`config.mk`:
```
export PLATFORM = ihp-sg13g2
export DESIGN_NAME = mem_arbiter
export DESIGN_NICKNAME = d
export VERILOG_FILES = /design/src/rtl/mem_arbiter.sv
export SDC_FILE = /design/constraint.sdc
export NUM_CORES = 1
export LEC_CHECK = 0
export BUFFER_PORTS_ARGS = -buffer_cell sg13g2_buf_2
export CAP_MARGIN = 20
export CORE_MARGIN = 17
export CORE_UTILIZATION = 33
export CTS_BUF_LIST = sg13g2_buf_2 sg13g2_buf_4 sg13g2_buf_8
export DETAILED_ROUTE_END_ITERATION = 16
export PLACE_DENSITY_LB_ADDON = 0.12
export SETUP_SLACK_MARGIN = 0.3
export SLEW_MARGIN = 10
export SYNTH_ARGS = -nofsm -noshare
export SYNTH_HDL_FRONTEND = slang
export SYNTH_SLANG_ARGS = --single-unit
```
`constraint.sdc`:
```
create_clock -name CLK -period 2.6 [get_ports CLK]
set_input_delay 0.26 -clock CLK [delete_from_list [all_inputs] [get_ports CLK]]
set_output_delay 0.26 -clock CLK [all_outputs]
set_load 0.02 [all_outputs]
```
`src/rtl/mem_arbiter.sv`:
```
// Arbitration stage between the icache/dcache and a single RAM port.
// Data requests win, except that a starvation counter forces an instruction grant.
module mem_arbiter #(
    parameter int unsigned STARVE_LIMIT = 4
) (
    input  logic        CLK,
    input  logic        nRST,
    input  logic        iREN,
    input  logic [31:0] iaddr,
    output logic        iwait,
    output logic [31:0] iload,
    input  logic        dREN,
    input  logic        dWEN,
    input  logic [31:0] daddr,
    input  logic [31:0] dstore,
    output logic        dwait,
    output logic [31:0] dload,
    output logic        ramREN,
    output logic        ramWEN,
    output logic [31:0] ramaddr,
    output logic [31:0] ramstore,
    input  logic [31:0] ramload,
    input  logic [1:0]  ramstate
);

    typedef enum logic [1:0] {StIdle, StIgnt, StDgnt} state_e;

    localparam logic [1:0] RamAccess = 2'd2;
    localparam logic [3:0] Limit     = 4'(STARVE_LIMIT);

    state_e     state_q, state_d;
    logic [3:0] starve_q, starve_d;
    logic       d_req;

    assign d_req = dREN | dWEN;

    always_ff @(posedge CLK or negedge nRST) begin
        if (!nRST) begin
            state_q  <= StIdle;
            starve_q <= 4'd0;
        end else begin
            state_q  <= state_d;
            starve_q <= starve_d;
        end
    end

    always_comb begin
        state_d  = state_q;
        starve_d = starve_q;
        iwait    = 1'b1;
        dwait    = 1'b1;
        iload    = 32'd0;
        dload    = 32'd0;
        ramREN   = 1'b0;
        ramWEN   = 1'b0;
        ramaddr  = 32'd0;
        ramstore = 32'd0;

        unique case (state_q)
            StIdle: begin
                if (d_req && !(iREN && starve_q == Limit)) begin
                    state_d = StDgnt;
                end else if (iREN) begin
                    state_d = StIgnt;
                end
            end

            StIgnt: begin
                if (!iREN) begin
                    state_d = StIdle;  // abort: strobes stay low, counter untouched
                end else begin
                    ramaddr = iaddr;
                    ramREN  = 1'b1;
                    if (ramstate == RamAccess) begin
                        iwait    = 1'b0;
                        iload    = ramload;
                        state_d  = StIdle;
                        starve_d = 4'd0;
                    end
                end
            end

            StDgnt: begin
                if (!d_req) begin
                    state_d = StIdle;
                end else begin
                    ramaddr  = daddr;
                    ramstore = dstore;
                    ramWEN   = dWEN;
                    ramREN   = dREN & ~dWEN;
                    if (ramstate == RamAccess) begin
                        dwait   = 1'b0;
                        dload   = dWEN ? 32'd0 : ramload;
                        state_d = StIdle;
                        if (!iREN) begin
                            starve_d = 4'd0;
                        end else if (starve_q < Limit) begin
                            starve_d = starve_q + 4'd1;
                        end
                    end
                end
            end

            default: state_d = StIdle;
        endcase
    end

endmodule

```
==> results by group, run 1 <==
Route
  – Vias per inst: 4.78
  – Initial DRT Pass Iterations: 4
  – Vias after detailed routing: 2560
  – DR iter-0 viols: 119
  – Detailed Route WL: 13200 um
  – Final ANT Viol Nets: 0
  – Number of remaining DRC errors: 0
  – Routed WL per cell: 24.7 um

Timing
  – Max-fanout violation count: 0
  – Final setup fails: 0
  – Final Max Tran Viols: 0
  – Fmax: 0.588 GHz
  – Final worst path period share: 65.5%
  – RSZ-0062 raised after global routing: no
  – Setup_tns: 0 ps
  – Slew margin rel.: 87.9%
  – Worst Max-Slew Pin Slew: 304 ps
  – Final worst path period need: 1700 ps
  – Worst clock skew: 2.03 ps
  – Hold Fails Final Rpt: 0

Yosys
  – Yosys reg bits: 6
  – Count of cell types in the netlist: 21
  – Post-Synthesis Cells: 260
  – Ys Warns: 1
  – Syn Area/Cell: 9.03 um2
  – Post-synthesis sequential area ratio: 12.5%
  – Post-Syn Area: 0.00235 mm2
  – Synthesized net count: 395

Setup path
  – Flop2flop setup slack: 1300 ps
  – Worst-path fanout max: 8
  – Worst path arrival time: 1440 ps
  – R2r worst-path depth: 6
  – Crit-path most repeated cell: buf_1
  – Max incr delay on CP: 300 ps
  – Critical R2R Launch: state_q[1]$_DFFE_PN0P_
  – CP Capture Type: output pin
  – Crit Path Class: reg2out
  – Slowest stage cell, crit path: nand3b_1
  – Buf/Inv on CP: 3
  – CP Launch Type: register
  – Crit path cell chain: nor2b_1 -> nand3b_1 -> buf_1 -> buf_1 -> nor2_1 -> buf_2
  – Reg2reg end: starve_q[0]$_DFFE_PN0P_
  – Crit path required time: 2340 ps
  – CP delay by family, top: simple AND/OR/NAND/NOR gates

Global route
  – Most Crowded Layer GR: Metal2
  – Metal3 GRT Util: 18.3%
  – First-pass GRT wire length: 18700 um
  – Largest net degree at the start of global routing: 9
  – Vias in the first global route: 2502
  – GRT Total Usage: 12.0%
  – Metal4 GRT Util: 0%
  – Global route overflow: 0
  – Initial antenna violation count: 0
  – Metal2 usage: 31.5%

Clocking
  – Clock Latency Late Sink: 160 ps
  – CTS max path bufs: 2
  – Clock buffer count from CTS: 3
  – Cts hold-fix bufs: 0
  – Clock slew at reported path FFs: 30 ps
  – Cts repair resizes: 0
  – TritonCTS clock tree: done
  – Htree depth: 1
  – Root Buffer: buf_4
  – Clock Sinks: 6
  – Post-CTS setup buffers: 0

Placed design
  – Placed inst area: 0.00480 mm2
  – Placed Instances: 533
  – Port buffer count: 266
  – HPWL after DPL: 12200 um
  – Final Wtd Congestion: 0.632

Floorplan
  – Tap cell count: 0
  – Die Ht: 118 um
  – Rows: 21
  – Die X: 118 um
  – Total core area: 0.00667 mm2
  – Die area: 0.0140 mm2
  – I/O pins: 267
  – Starting density of the core: 35.2%

Min path
  – Hold path startpoint: starve_q[3]$_DFFE_PN0P_
  – Hold depth: 1
  – Worst hold path endpoint: starve_q[3]$_DFFE_PN0P_
  – Hold Crit Class: reg2reg

Cells and area
  – # diodes: 0
  – Fraction of layout cells with a size suffix above 1: 50.7%
  – Most frequent cells in the layout: 267 x buf_2, 66 x nor2_1, 37 x nand2_1
  – Layout area overhead: 106%
  – Fin cells: 536
  – Final Util: 72.6%
  – Most common cell after layout, fill and taps aside: buf_2
  – Final cell area excluding filler cells: 0.00484 mm2
  – Fillers: 393
  – Post-layout nets: 673

Flow run
  – Max-cap violations: 0

Power and ir drop
  – PD cells: 112 mW/mm2
  – Largest vdd supply drop: 2710 uV
  – Leak Pwr: 144 nW
  – Pwr Total: 0.544 mW

Status
  – Status: finished, final reports clean
-- how the worst max path moves through the flow --
stage,slack (ps),endpoint,from,depth (start not counted)
after global routing,760,ramaddr[20],state_q[0]$_DFFE_PN0P_,8
after detailed placement,1070,ramaddr[25],dWEN,9
after floorplan,1460,dload[10],ramstate[1],5
after global placement,1100,ramaddr[31],dWEN,9
final,900,dload[23],state_q[1]$_DFFE_PN0P_,6
after CTS,910,dload[23],state_q[1]$_DFFE_PN0P_,6
-- cell usage after synthesis --
| cell type | n | area share [%] |
|---|---|---|
| nor3_1 | 2 | 0.77 |
| and2_1 | 33 | 13 |
| buf_2 | 8 | 3.1 |
| nand3b_1 | 2 | 1.1 |
| nand4_1 | 2 | 0.93 |
| a21oi_1 | 2 | 0.77 |
| nand2_1 | 37 | 11 |
| inv_1 | 35 | 8.1 |
| or2_1 | 2 | 0.77 |
| nand3_1 | 1 | 0.39 |
| nor2_2 | 2 | 0.93 |
| buf_1 | 14 | 4.3 |
| a22oi_1 | 34 | 16 |
| and3_1 | 1 | 0.54 |
| nand2b_1 | 4 | 1.5 |
| nor2b_1 | 3 | 1.2 |
| dfrbpq_1 | 6 | 13 |
| a21o_1 | 1 | 0.54 |
| o21ai_1 | 4 | 1.5 |
| nor2_1 | 66 | 20 |
| a221oi_1 | 1 | 0.62 |
-- sequential cells by signal, indices dropped and copies added (netlist names) --
| signal | flops |
|---|---|
| starve_q | 4 |
| state_q | 2 |
-- where the power goes --
part           internal [mW]  total [mW]  switching [mW]
clock network         0.0420      0.0636          0.0215
registers              0.146       0.153         0.00705
logic                  0.151       0.327           0.177
-- per-stage QoR --
step / setup WS, ps / hold slack (ps)
2_1_floorplan: 1460 / 266
3_3_place_gp: 1100 / 280
3_5_place_dp: 1070 / 282
4_1_cts: 913 / 288
5_1_grt: 762 / 302
6_report: 898 / 289
-- worst reg2reg max path, stage by stage (launching register included) --
cell,delay [ps]
dfrbpq_1,220
nand2b_1,120
or2_1,160
buf_1,190
buf_1,200
a21oi_1,150
o21ai_1,120
-- cell type report --
class                      count  area [um2]  share of cell area, %
multi-input combinational    197        1690                   34.9
sequential                     6         294                   6.07
timing repair buffer         295        2630                   54.2
clock buffer                   3        43.5                  0.899
inverter                      35         191                   3.93
-- per-layer routing --
| layer | vias to the layer above | routed length (um) |
|---|---|---|
| Metal5 | - | 0 |
| Metal4 | 0 | 286 |
| Metal3 | 44 | 5530 |
| Metal2 | 1146 | 7410 |
| Metal1 | 1370 | - |
-- cell families (layout without fill, tap and decap cells) --
| group | count (synthesis) | count (layout) | synth area share, % |
|---|---|---|---|
| simple gates | 155 | 155 | 52.7 |
| flops | 6 | 6 | 12.5 |
| compound gates | 42 | 42 | 19.2 |
| buf+inv | 57 | 333 | 15.5 |
No activity file was read; power rests on OpenSTA's default activity.
==> inputs of run 2 (changes only) <==
--- a/config.mk
+++ b/config.mk
@@ -5,10 +5,11 @@
 export SDC_FILE = /design/constraint.sdc
 export NUM_CORES = 1
 export LEC_CHECK = 0
+export ABC_AREA = 1
 export BUFFER_PORTS_ARGS = -buffer_cell sg13g2_buf_2
 export CAP_MARGIN = 20
 export CORE_MARGIN = 17
-export CORE_UTILIZATION = 33
+export CORE_UTILIZATION = 32
 export CTS_BUF_LIST = sg13g2_buf_2 sg13g2_buf_4 sg13g2_buf_8
 export DETAILED_ROUTE_END_ITERATION = 16
 export PLACE_DENSITY_LB_ADDON = 0.12
==> constraint.sdc (replaced) <==
create_clock -name CLK -period 1.6 [get_ports CLK]
set_input_delay 0.16 -clock CLK [delete_from_list [all_inputs] [get_ports CLK]]
set_output_delay 0.16 -clock CLK [all_outputs]
set_load 0.02 [all_outputs]
==> run 2 against run 1 <==
Effect of this change: sequential cell count unchanged; synthesized cell count is 15% higher; combinational power rose to 4.1 times the previous value; non-clock buffer count up 16; sequential share of layout area decreased by 0.50 points; cell count rose by 11%; first-iteration DRC count increased by 55%; worst setup slack got worse by 530 ps; via count is 8.2% higher; final area increased by 10%; sequential power is 86% higher; die area rose by 8.1%; largest cell class unchanged; largest power group unchanged; highest routed layer unchanged.
==> results by group, run 2 <==
Cells and area
  – Largest Register: starve_q (unchanged)
  – Fillers: 417 (was 393)
  – Final cell area excluding filler cells: 0.00534 mm2 (was 0.00484 mm2)
  – Post-layout nets: 732 (was 673)
  – Max reg flops: 4 (unchanged)
  – Biggest registers after layout: starve_q: 4 flops, state_q: 2 flops (unchanged)
  – Final Util: 69.5% (was 72.6%)
  – Most common cell after layout, fill and taps aside: buf_2 (unchanged)
  – Fraction of layout cells with a size suffix above 1: 51.4% (was 50.7%)
  – Layout area overhead: 110% (was 106%)
  – # diodes: 0 (unchanged)
  – Most frequent cells in the layout: 276 x buf_2, 69 x inv_1, 39 x nor2_1 (was 267 x buf_2, 66 x nor2_1, 37 x nand2_1)

Clocking
  – Clock Sinks: 6 (unchanged)
  – Root Buffer: buf_4 (unchanged)
  – Clock slew at reported path FFs: 30 ps (about the same)
  – Clock Latency Late Sink: 160 ps (about the same)
  – TritonCTS clock tree: done (unchanged)
  – CTS max path bufs: 2 (unchanged)
  – Htree depth: 1 (unchanged)
  – Clock buffer count from CTS: 3 (unchanged)

Global route
  – Vias in the first global route: 2541 (was 2502)
  – First-pass GRT wire length: 19000 um (was 18700 um)
  – Global route overflow: 0 (unchanged)
  – Largest net degree at the start of global routing: 9 (unchanged)
  – Initial antenna violation count: 0 (unchanged)
  – GRT Total Usage: 11.1% (was 12.0%)

Placed design
  – Port buffer count: 266 (unchanged)
  – Placed inst area: 0.00503 mm2 (was 0.00480 mm2)
  – HPWL after DPL: 12100 um (was 12200 um)
  – Final Wtd Congestion: 0.622 (was 0.632)
  – Place WS: 292 ps (was 1070 ps)

Timing
  – Final Max Tran Viols: 0 (unchanged)
  – RSZ-0062 raised after global routing: yes (was no)
  – Slew margin rel.: 91.7% (was 87.9%)
  – Worst clock skew: 1.53 ps (was 2.03 ps)
  – Max-fanout violation count: 0 (unchanged)
  – Setup_tns: 0 ps (unchanged)
  – Worst Max-Slew Pin Slew: 208 ps (was 304 ps)
  – Final setup fails: 0 (unchanged)
  – Final worst path period need: 1230 ps
  – Fmax: 0.811 GHz
  – Final worst path period share: 77.1%
  – Hold Fails Final Rpt: 0 (unchanged)
  – Setup slack after layout: 367 ps (was 898 ps)

Setup path
  – Critical R2R Launch: state_q[0]$_DFFE_PN0P_ (was state_q[1]$_DFFE_PN0P_)
  – Crit Path Class: reg2out (unchanged)
  – Worst Setup SP: state_q[0]$_DFFE_PN0P_ (was state_q[1]$_DFFE_PN0P_)
  – Max incr delay on CP: 200 ps (was 300 ps)
  – Buf/Inv on CP: 6 (was 3)
  – CP Launch Type: register (unchanged)
  – Crit path required time: 1440 ps (was 2340 ps)
  – Worst-path fanout max: 8 (unchanged)
  – Worst path arrival time: 1070 ps (was 1440 ps)
  – Crit path cell chain: inv_4 -> nand2_2 -> nor2_2 -> buf_2 -> inv_4 -> buf_1 -> buf_4 -> nor2b_1 -> buf_2 (was nor2b_1 -> nand3b_1 -> buf_1 -> buf_1 -> nor2_1 -> buf_2)
  – Stages on worst setup path: 9 (was 6)
  – R2r worst-path depth: 10 (was 6)
  – CP Capture Type: output pin (unchanged)
  – Slowest stage cell, crit path: dfrbpq_2 (was nand3b_1)
  – CP delay by family, top: buffers and inverters (was simple AND/OR/NAND/NOR gates)
  – Flop2flop setup slack: 580 ps (was 1300 ps)

Floorplan
  – Die X: 123 um (was 118 um)
  – Total core area: 0.00768 mm2 (was 0.00667 mm2)
  – Rows: 23 (was 21)
  – Tap cell count: 0 (unchanged)
  – I/O pins: 267 (unchanged)
  – Starting density of the core: 33.1% (was 35.2%)
  – Die Ht: 123 um (was 118 um)
  – Die area: 0.0151 mm2 (was 0.0140 mm2)

Yosys
  – Post-Synthesis Cells: 300 (was 260)
  – Ys Warns: 1 (unchanged)
  – Yosys reg bits: 6 (unchanged)
  – Syn Area/Cell: 8.46 um2 (was 9.03 um2)
  – Post-Syn Area: 0.00254 mm2 (was 0.00235 mm2)
  – Post-synthesis sequential area ratio: 11.6% (was 12.5%)
  – Commonest cells in the netlist: 71 x inv_1, 45 x nand2_1, 40 x nor2_1, 34 x nor2b_1, 34 x o21ai_1 (was 66 x nor2_1, 37 x nand2_1, 35 x inv_1, 34 x a22oi_1, 33 x and2_1)
  – Count leader, synth: inv_1 (was nor2_1)
  – Leading area contributor after synthesis: inv_1 (was nor2_1)
  – Synth top area cells: inv_1 15%, nand2_1 13%, nor2b_1 12%, o21ai_1 12%, nor3_1 12% (was nor2_1 20%, a22oi_1 16%, and2_1 13%, dfrbpq_1 13%, nand2_1 11%)
  – Post-synth top area share: 15.2% (was 20.4%)
  – Synthesized net count: 435 (was 395)
  – Count of cell types in the netlist: 18 (was 21)
  – Top_reg_cell synth: dfrbpq_1 (unchanged)

Power and ir drop
  – PD cells: 321 mW/mm2 (was 112 mW/mm2)
  – Leak Pwr: 189 nW (was 144 nW)
  – Largest vdd supply drop: 5630 uV (was 2710 uV)

Status
  – Status: finished, final reports clean (unchanged)

Route
  – Initial DRT Pass Iterations: 4 (unchanged)
  – Vias after detailed routing: 2771 (was 2560)
  – DR iter-0 viols: 185 (was 119)
  – Number of remaining DRC errors: 0 (unchanged)
  – Routed WL per cell: 22.5 um (was 24.7 um)
  – Final ANT Viol Nets: 0 (unchanged)
  – Detailed Route WL: 13400 um (was 13200 um)
  – Vias per inst: 4.66 (was 4.78)

Flow run
  – Max-cap violations: 0 (unchanged)

Min path
  – Hold depth: 3 (was 1)
  – Hold path startpoint: iREN (was starve_q[3]$_DFFE_PN0P_)
  – Hold Crit Class: in2reg (was reg2reg)
[run 2: changes by cell type after synthesis, sizes merged, moves of 3 or more]
cell	before	now
inv	35	72
a22oi	34	0
and2	33	1
nor2b	3	34
nor3	2	33
o21ai	4	34
nor2	68	41
nand2	37	49
nand3	1	6
buf	22	19
[run 2: repair_timing]
item                                    4_1_cts  5_1_grt
hold buffers                                  0        0
setup buffers                                 4       11
endpoints found under the setup margin       72       52
resized for setup                            12       24
pin swaps                                     2        2
[run 2: worst paths after layout]
kind	end
max	ramstore[18]
min	state_q[0]$_DFFE_PN0P_
max reg2reg	starve_q[0]$_DFFE_PN0P_
min reg2reg	starve_q[3]$_DFFE_PN0P_
max in group asynchronous	starve_q[1]$_DFFE_PN0P_
min in group asynchronous	state_q[1]$_DFFE_PN0P_
[run 2: kinds of logic (layout without fill, tap and decap cells)]
family                 Yosys count  count (layout)  share of synthesized area (%)
AOI/OAI and AO/OA               35              35                           12.5
buffers and inverters           91             386                           21.4
DFF                              6               6                           11.6
and+or+nand+nor                168             168                           54.5
[run 2: metal layers]
layer	up-vias	global-route usage [%]	part of all wire, %	wire length, um
Metal5	-	0	0	0
Metal4	0	0	1.8	244
Metal3	52	16.4	40	5400
Metal2	1229	30.0	58	7720
Metal1	1490	-	-	-
[run 2: worst reg2reg max path, stage by stage (launching register included)]
cell and delay, ps:
dfrbpq_2 200, inv_4 30, nand2_2 60, nor2_2 100
buf_1 90, buf_1 100, nand2_2 60, nand2_1 90
nand2_2 90, nand2_1 50, nand2_1 40
[run 2: report_power, final]
part | internal (mW) | switching [mW]
logic | 0.578 | 0.751
clock network | 0.0682 | 0.0336
registers | 0.256 | 0.0284
[run 2: metrics by stage]
| stage | cells | hold slack, ps | power [mW] |
|---|---|---|---|
| after floorplan | 300 | 257 | 0.911 |
| after global placement | 577 | 287 | 1.42 |
| after detailed placement | 577 | 289 | 1.43 |
| after CTS | 584 | 215 | 1.59 |
| after global routing | 595 | 225 | 1.83 |
| final | 595 | 210 | 1.72 |
[run 2: layout make-up]
type	count	area, um2	area share (%)
clock buffer	3	43.5	0.816
inverter	72	405	7.58
multi-input combinational	203	1740	32.6
sequential	6	298	5.57
timing repair buffer	311	2850	53.4
==> inputs of run 3 (changes only) <==
==> constraint.sdc (replaced) <==
create_clock -name CLK -period 1.2 [get_ports CLK]
set_input_delay 0.12 -clock CLK [delete_from_list [all_inputs] [get_ports CLK]]
set_output_delay 0.12 -clock CLK [all_outputs]
set_load 0.02 [all_outputs]
==> run 3 against run 2 <==
Effect of this change: critical path depth fell by 3; largest power group unchanged; worst setup slack got worse by 320 ps; hold slack got worse by 26 ps; die area did not move; global-route usage rose by 0.70 points; count of clock-buffer cells in the layout did not move; wire length rose by 13%.
==> results by group, run 3 (synthesis results as in run 2) <==
Status
  – Status: finished, final reports clean (unchanged)

Clocking
  – CTS max path bufs: 2 (unchanged)
  – Root Buffer: buf_4 (unchanged)
  – Clock slew at reported path FFs: 30 ps (about the same)
  – Clock Latency Late Sink: 160 ps (about the same)
  – TritonCTS clock tree: done (unchanged)
  – Clock Sinks: 6 (unchanged)
  – Clock buffer count from CTS: 3 (unchanged)
  – Htree depth: 1 (unchanged)
  – Cts hold-fix bufs: 0 (unchanged)

Setup path
  – R2r worst-path depth: 9 (was 10)
  – Worst Setup SP: state_q[0]$_DFFE_PN0P_ (unchanged)
  – Max incr delay on CP: 200 ps (about the same)
  – Crit path required time: 1080 ps (was 1440 ps)
  – Flop2flop setup slack: 150 ps (was 580 ps)
  – Crit-path most repeated cell: buf_4
  – Worst path arrival time: 1040 ps (was 1070 ps)
  – CP Capture Type: output pin (unchanged)
  – Critical R2R Launch: state_q[1]$_DFFE_PN0P_ (was state_q[0]$_DFFE_PN0P_)
  – CP delay by family, top: buffers and inverters (unchanged)
  – Slowest stage cell, crit path: dfrbpq_2 (unchanged)
  – Crit Path Class: reg2out (unchanged)
  – CP Launch Type: register (unchanged)
  – Buf/Inv on CP: 4 (was 6)
  – Reg2reg end: starve_q[2]$_DFFE_PN0P_ (was starve_q[0]$_DFFE_PN0P_)
  – Crit path cell chain: inv_4 -> nand4_1 -> buf_4 -> buf_4 -> nor3_1 -> buf_2 (was inv_4 -> nand2_2 -> nor2_2 -> buf_2 -> inv_4 -> buf_1 -> buf_4 -> nor2b_1 -> buf_2)
  – Worst-path fanout max: 8 (unchanged)

Timing
  – Hold_ws: 183 ps (was 210 ps)
  – Hold Fails Final Rpt: 0 (unchanged)
  – Slew margin rel.: 91.0% (was 91.7%)
  – Final worst path period share: 96.3%
  – Setup slack after layout: 44.1 ps (was 367 ps)
  – RSZ-0062 raised after global routing: yes (unchanged)
  – Final setup fails: 0 (unchanged)
  – Setup_tns: 0 ps (unchanged)
  – Worst Max-Slew Pin Slew: 225 ps (was 208 ps)
  – Worst clock skew: 0.389 ps (was 1.53 ps)
  – Fmax: 0.865 GHz
  – Final Max Tran Viols: 0 (unchanged)
  – Final worst path period need: 1160 ps
  – Max-fanout violation count: 0 (unchanged)

Placed design
  – HPWL after DPL: 11900 um (was 12100 um)
  – Port buffer count: 266 (unchanged)
  – Placed inst area: 0.00510 mm2 (was 0.00503 mm2)
  – Final Wtd Congestion: 0.619 (was 0.622)
  – Place WS: 45.9 ps (was 292 ps)

Min path
  – Hold path startpoint: iREN (unchanged)
  – Hold depth: 3 (unchanged)
  – Hold Crit Class: in2reg (unchanged)
  – Worst hold path endpoint: state_q[0]$_DFFE_PN0P_ (unchanged)

Cells and area
  – Fillers: 323 (was 417)
  – Fraction of layout cells with a size suffix above 1: 68.8% (was 51.4%)
  – Final Util: 82.8% (was 69.5%)
  – Area of the multi-input gates: 0.00216 mm2 (was 0.00174 mm2)
  – FF+latch area: 298 um2 (unchanged)
  – Post-layout nets: 740 (was 732)
  – # diodes: 0 (unchanged)
  – Largest Register: starve_q (unchanged)
  – Max reg flops: 4 (unchanged)
  – Most common cell after layout, fill and taps aside: buf_2 (unchanged)
  – Biggest registers after layout: starve_q: 4 flops, state_q: 2 flops (unchanged)
  – Most frequent cells in the layout: 268 x buf_2, 68 x inv_1, 41 x nand2_2 (was 276 x buf_2, 69 x inv_1, 39 x nor2_1)
  – Layout area overhead: 151% (was 110%)
  – Final cell area excluding filler cells: 0.00636 mm2 (was 0.00534 mm2)

Power and ir drop
  – PD cells: 416 mW/mm2 (was 321 mW/mm2)
  – Clock power share: 5.3% (was 5.9%)
  – Reg power frac: 14.5% (was 16.6%)
  – Leak Pwr: 155 nW (was 189 nW)
  – Pint: 1.42 mW (was 0.902 mW)
  – Psw: 1.22 mW (was 0.813 mW)
  – Logic pwr share: 80.2% (was 77.5%)
  – Largest vdd supply drop: 7380 uV (was 5630 uV)
  – Switch share: 46.2% (was 47.4%)

Route
  – Vias per inst: 4.86 (was 4.66)
  – Number of remaining DRC errors: 0 (unchanged)
  – Final ANT Viol Nets: 0 (unchanged)
  – Vias after detailed routing: 2928 (was 2771)
  – DR iter-0 viols: 237 (was 185)
  – Detailed Route WL: 15200 um (was 13400 um)
  – Initial DRT Pass Iterations: 4 (unchanged)
  – Routed WL per cell: 25.1 um (was 22.5 um)

Global route
  – Vias in the first global route: 2659 (was 2541)
  – First-pass GRT wire length: 20100 um (was 19000 um)
  – Initial antenna violation count: 0 (unchanged)
  – Global route overflow: 0 (unchanged)
  – GRT Total Usage: 11.9% (was 11.1%)
  – Largest net degree at the start of global routing: 9 (unchanged)

Floorplan
  – Die Ht: 123 um (unchanged)
  – I/O pins: 267 (unchanged)
  – Die X: 123 um (unchanged)
  – Die area: 0.0151 mm2 (unchanged)
  – Tap cell count: 0 (unchanged)
  – Total core area: 0.00768 mm2 (unchanged)
  – Starting density of the core: 33.1% (unchanged)
  – Rows: 23 (unchanged)

Flow run
  – Max-cap violations: 0 (unchanged)
## run 3: changes by cell type in the layout (fill, tap and decap cells not counted), moves of 2 or more
cell,delta
buf_1,-12
buf_16,+6
buf_2,-8
buf_4,+3
buf_8,+19
inv_2,+2
nand2_1,-28
nand2_2,+28
nor2_1,-32
nor2_2,+32
nor3_1,-28
nor3_2,+28
## run 3: power groups by stage
stage          registers (mW)  logic [mW]  clock network (mW)
2_1_floorplan           0.367       0.849                   0
3_3_place_gp            0.373        1.54                   0
3_5_place_dp            0.375        1.56                   0
4_1_cts                 0.379        1.93               0.141
5_1_grt                 0.386        2.24               0.148
6_report                0.384        2.12               0.139
## run 3: per-stage QoR
stage                     power, mW  cells
after floorplan                1.22    300
after global placement         1.91    582
after detailed placement       1.93    582
after CTS                      2.45    595
after global routing           2.77    603
final                          2.64    603
## run 3: final cells by class
class / count / share of cell area (%)
flip-flops and latches: 6 / 4.68
repair buffers: 319 / 54.3
inverters: 72 / 6.33
clock buffers: 3 / 0.685
multi-input cells: 203 / 34.0
## run 3: how the worst max path moves through the flow
stage          slack (ps)         to  cells after the start
2_1_floorplan         260  dload[22]                      4
3_3_place_gp          110   dload[2]                      7
3_5_place_dp           50   dload[2]                      7
4_1_cts               100  iload[28]                      7
5_1_grt                -1  dload[15]                      6
6_report               40  dload[15]                      6
## run 3: worst reg2reg max path, delay by kind of cell, from the launching register on
| family | cells | stage delay [ps] |
|---|---|---|
| buf+inv | 2 | 210 |
| flops | 1 | 220 |
| simple gates | 7 | 520 |
## run 3: metal layers
layer / up-vias / routed length, um / part of all wire, % / GRT usage [%]
Metal1: 1507 / - / - / -
Metal2: 1321 / 8930 / 59 / 32.9
Metal3: 96 / 5650 / 37 / 16.5
Metal4: 4 / 557 / 3.7 / 0.216
Metal5: - / 15 / 0.099 / 0
## run 3: what timing repair did
item	CTS	global route
setup buffers	10	8
gates resized for setup	125	48
endpoints found under the setup margin	135	135
endpoints found under the hold margin	0	0
pin swaps	3	3
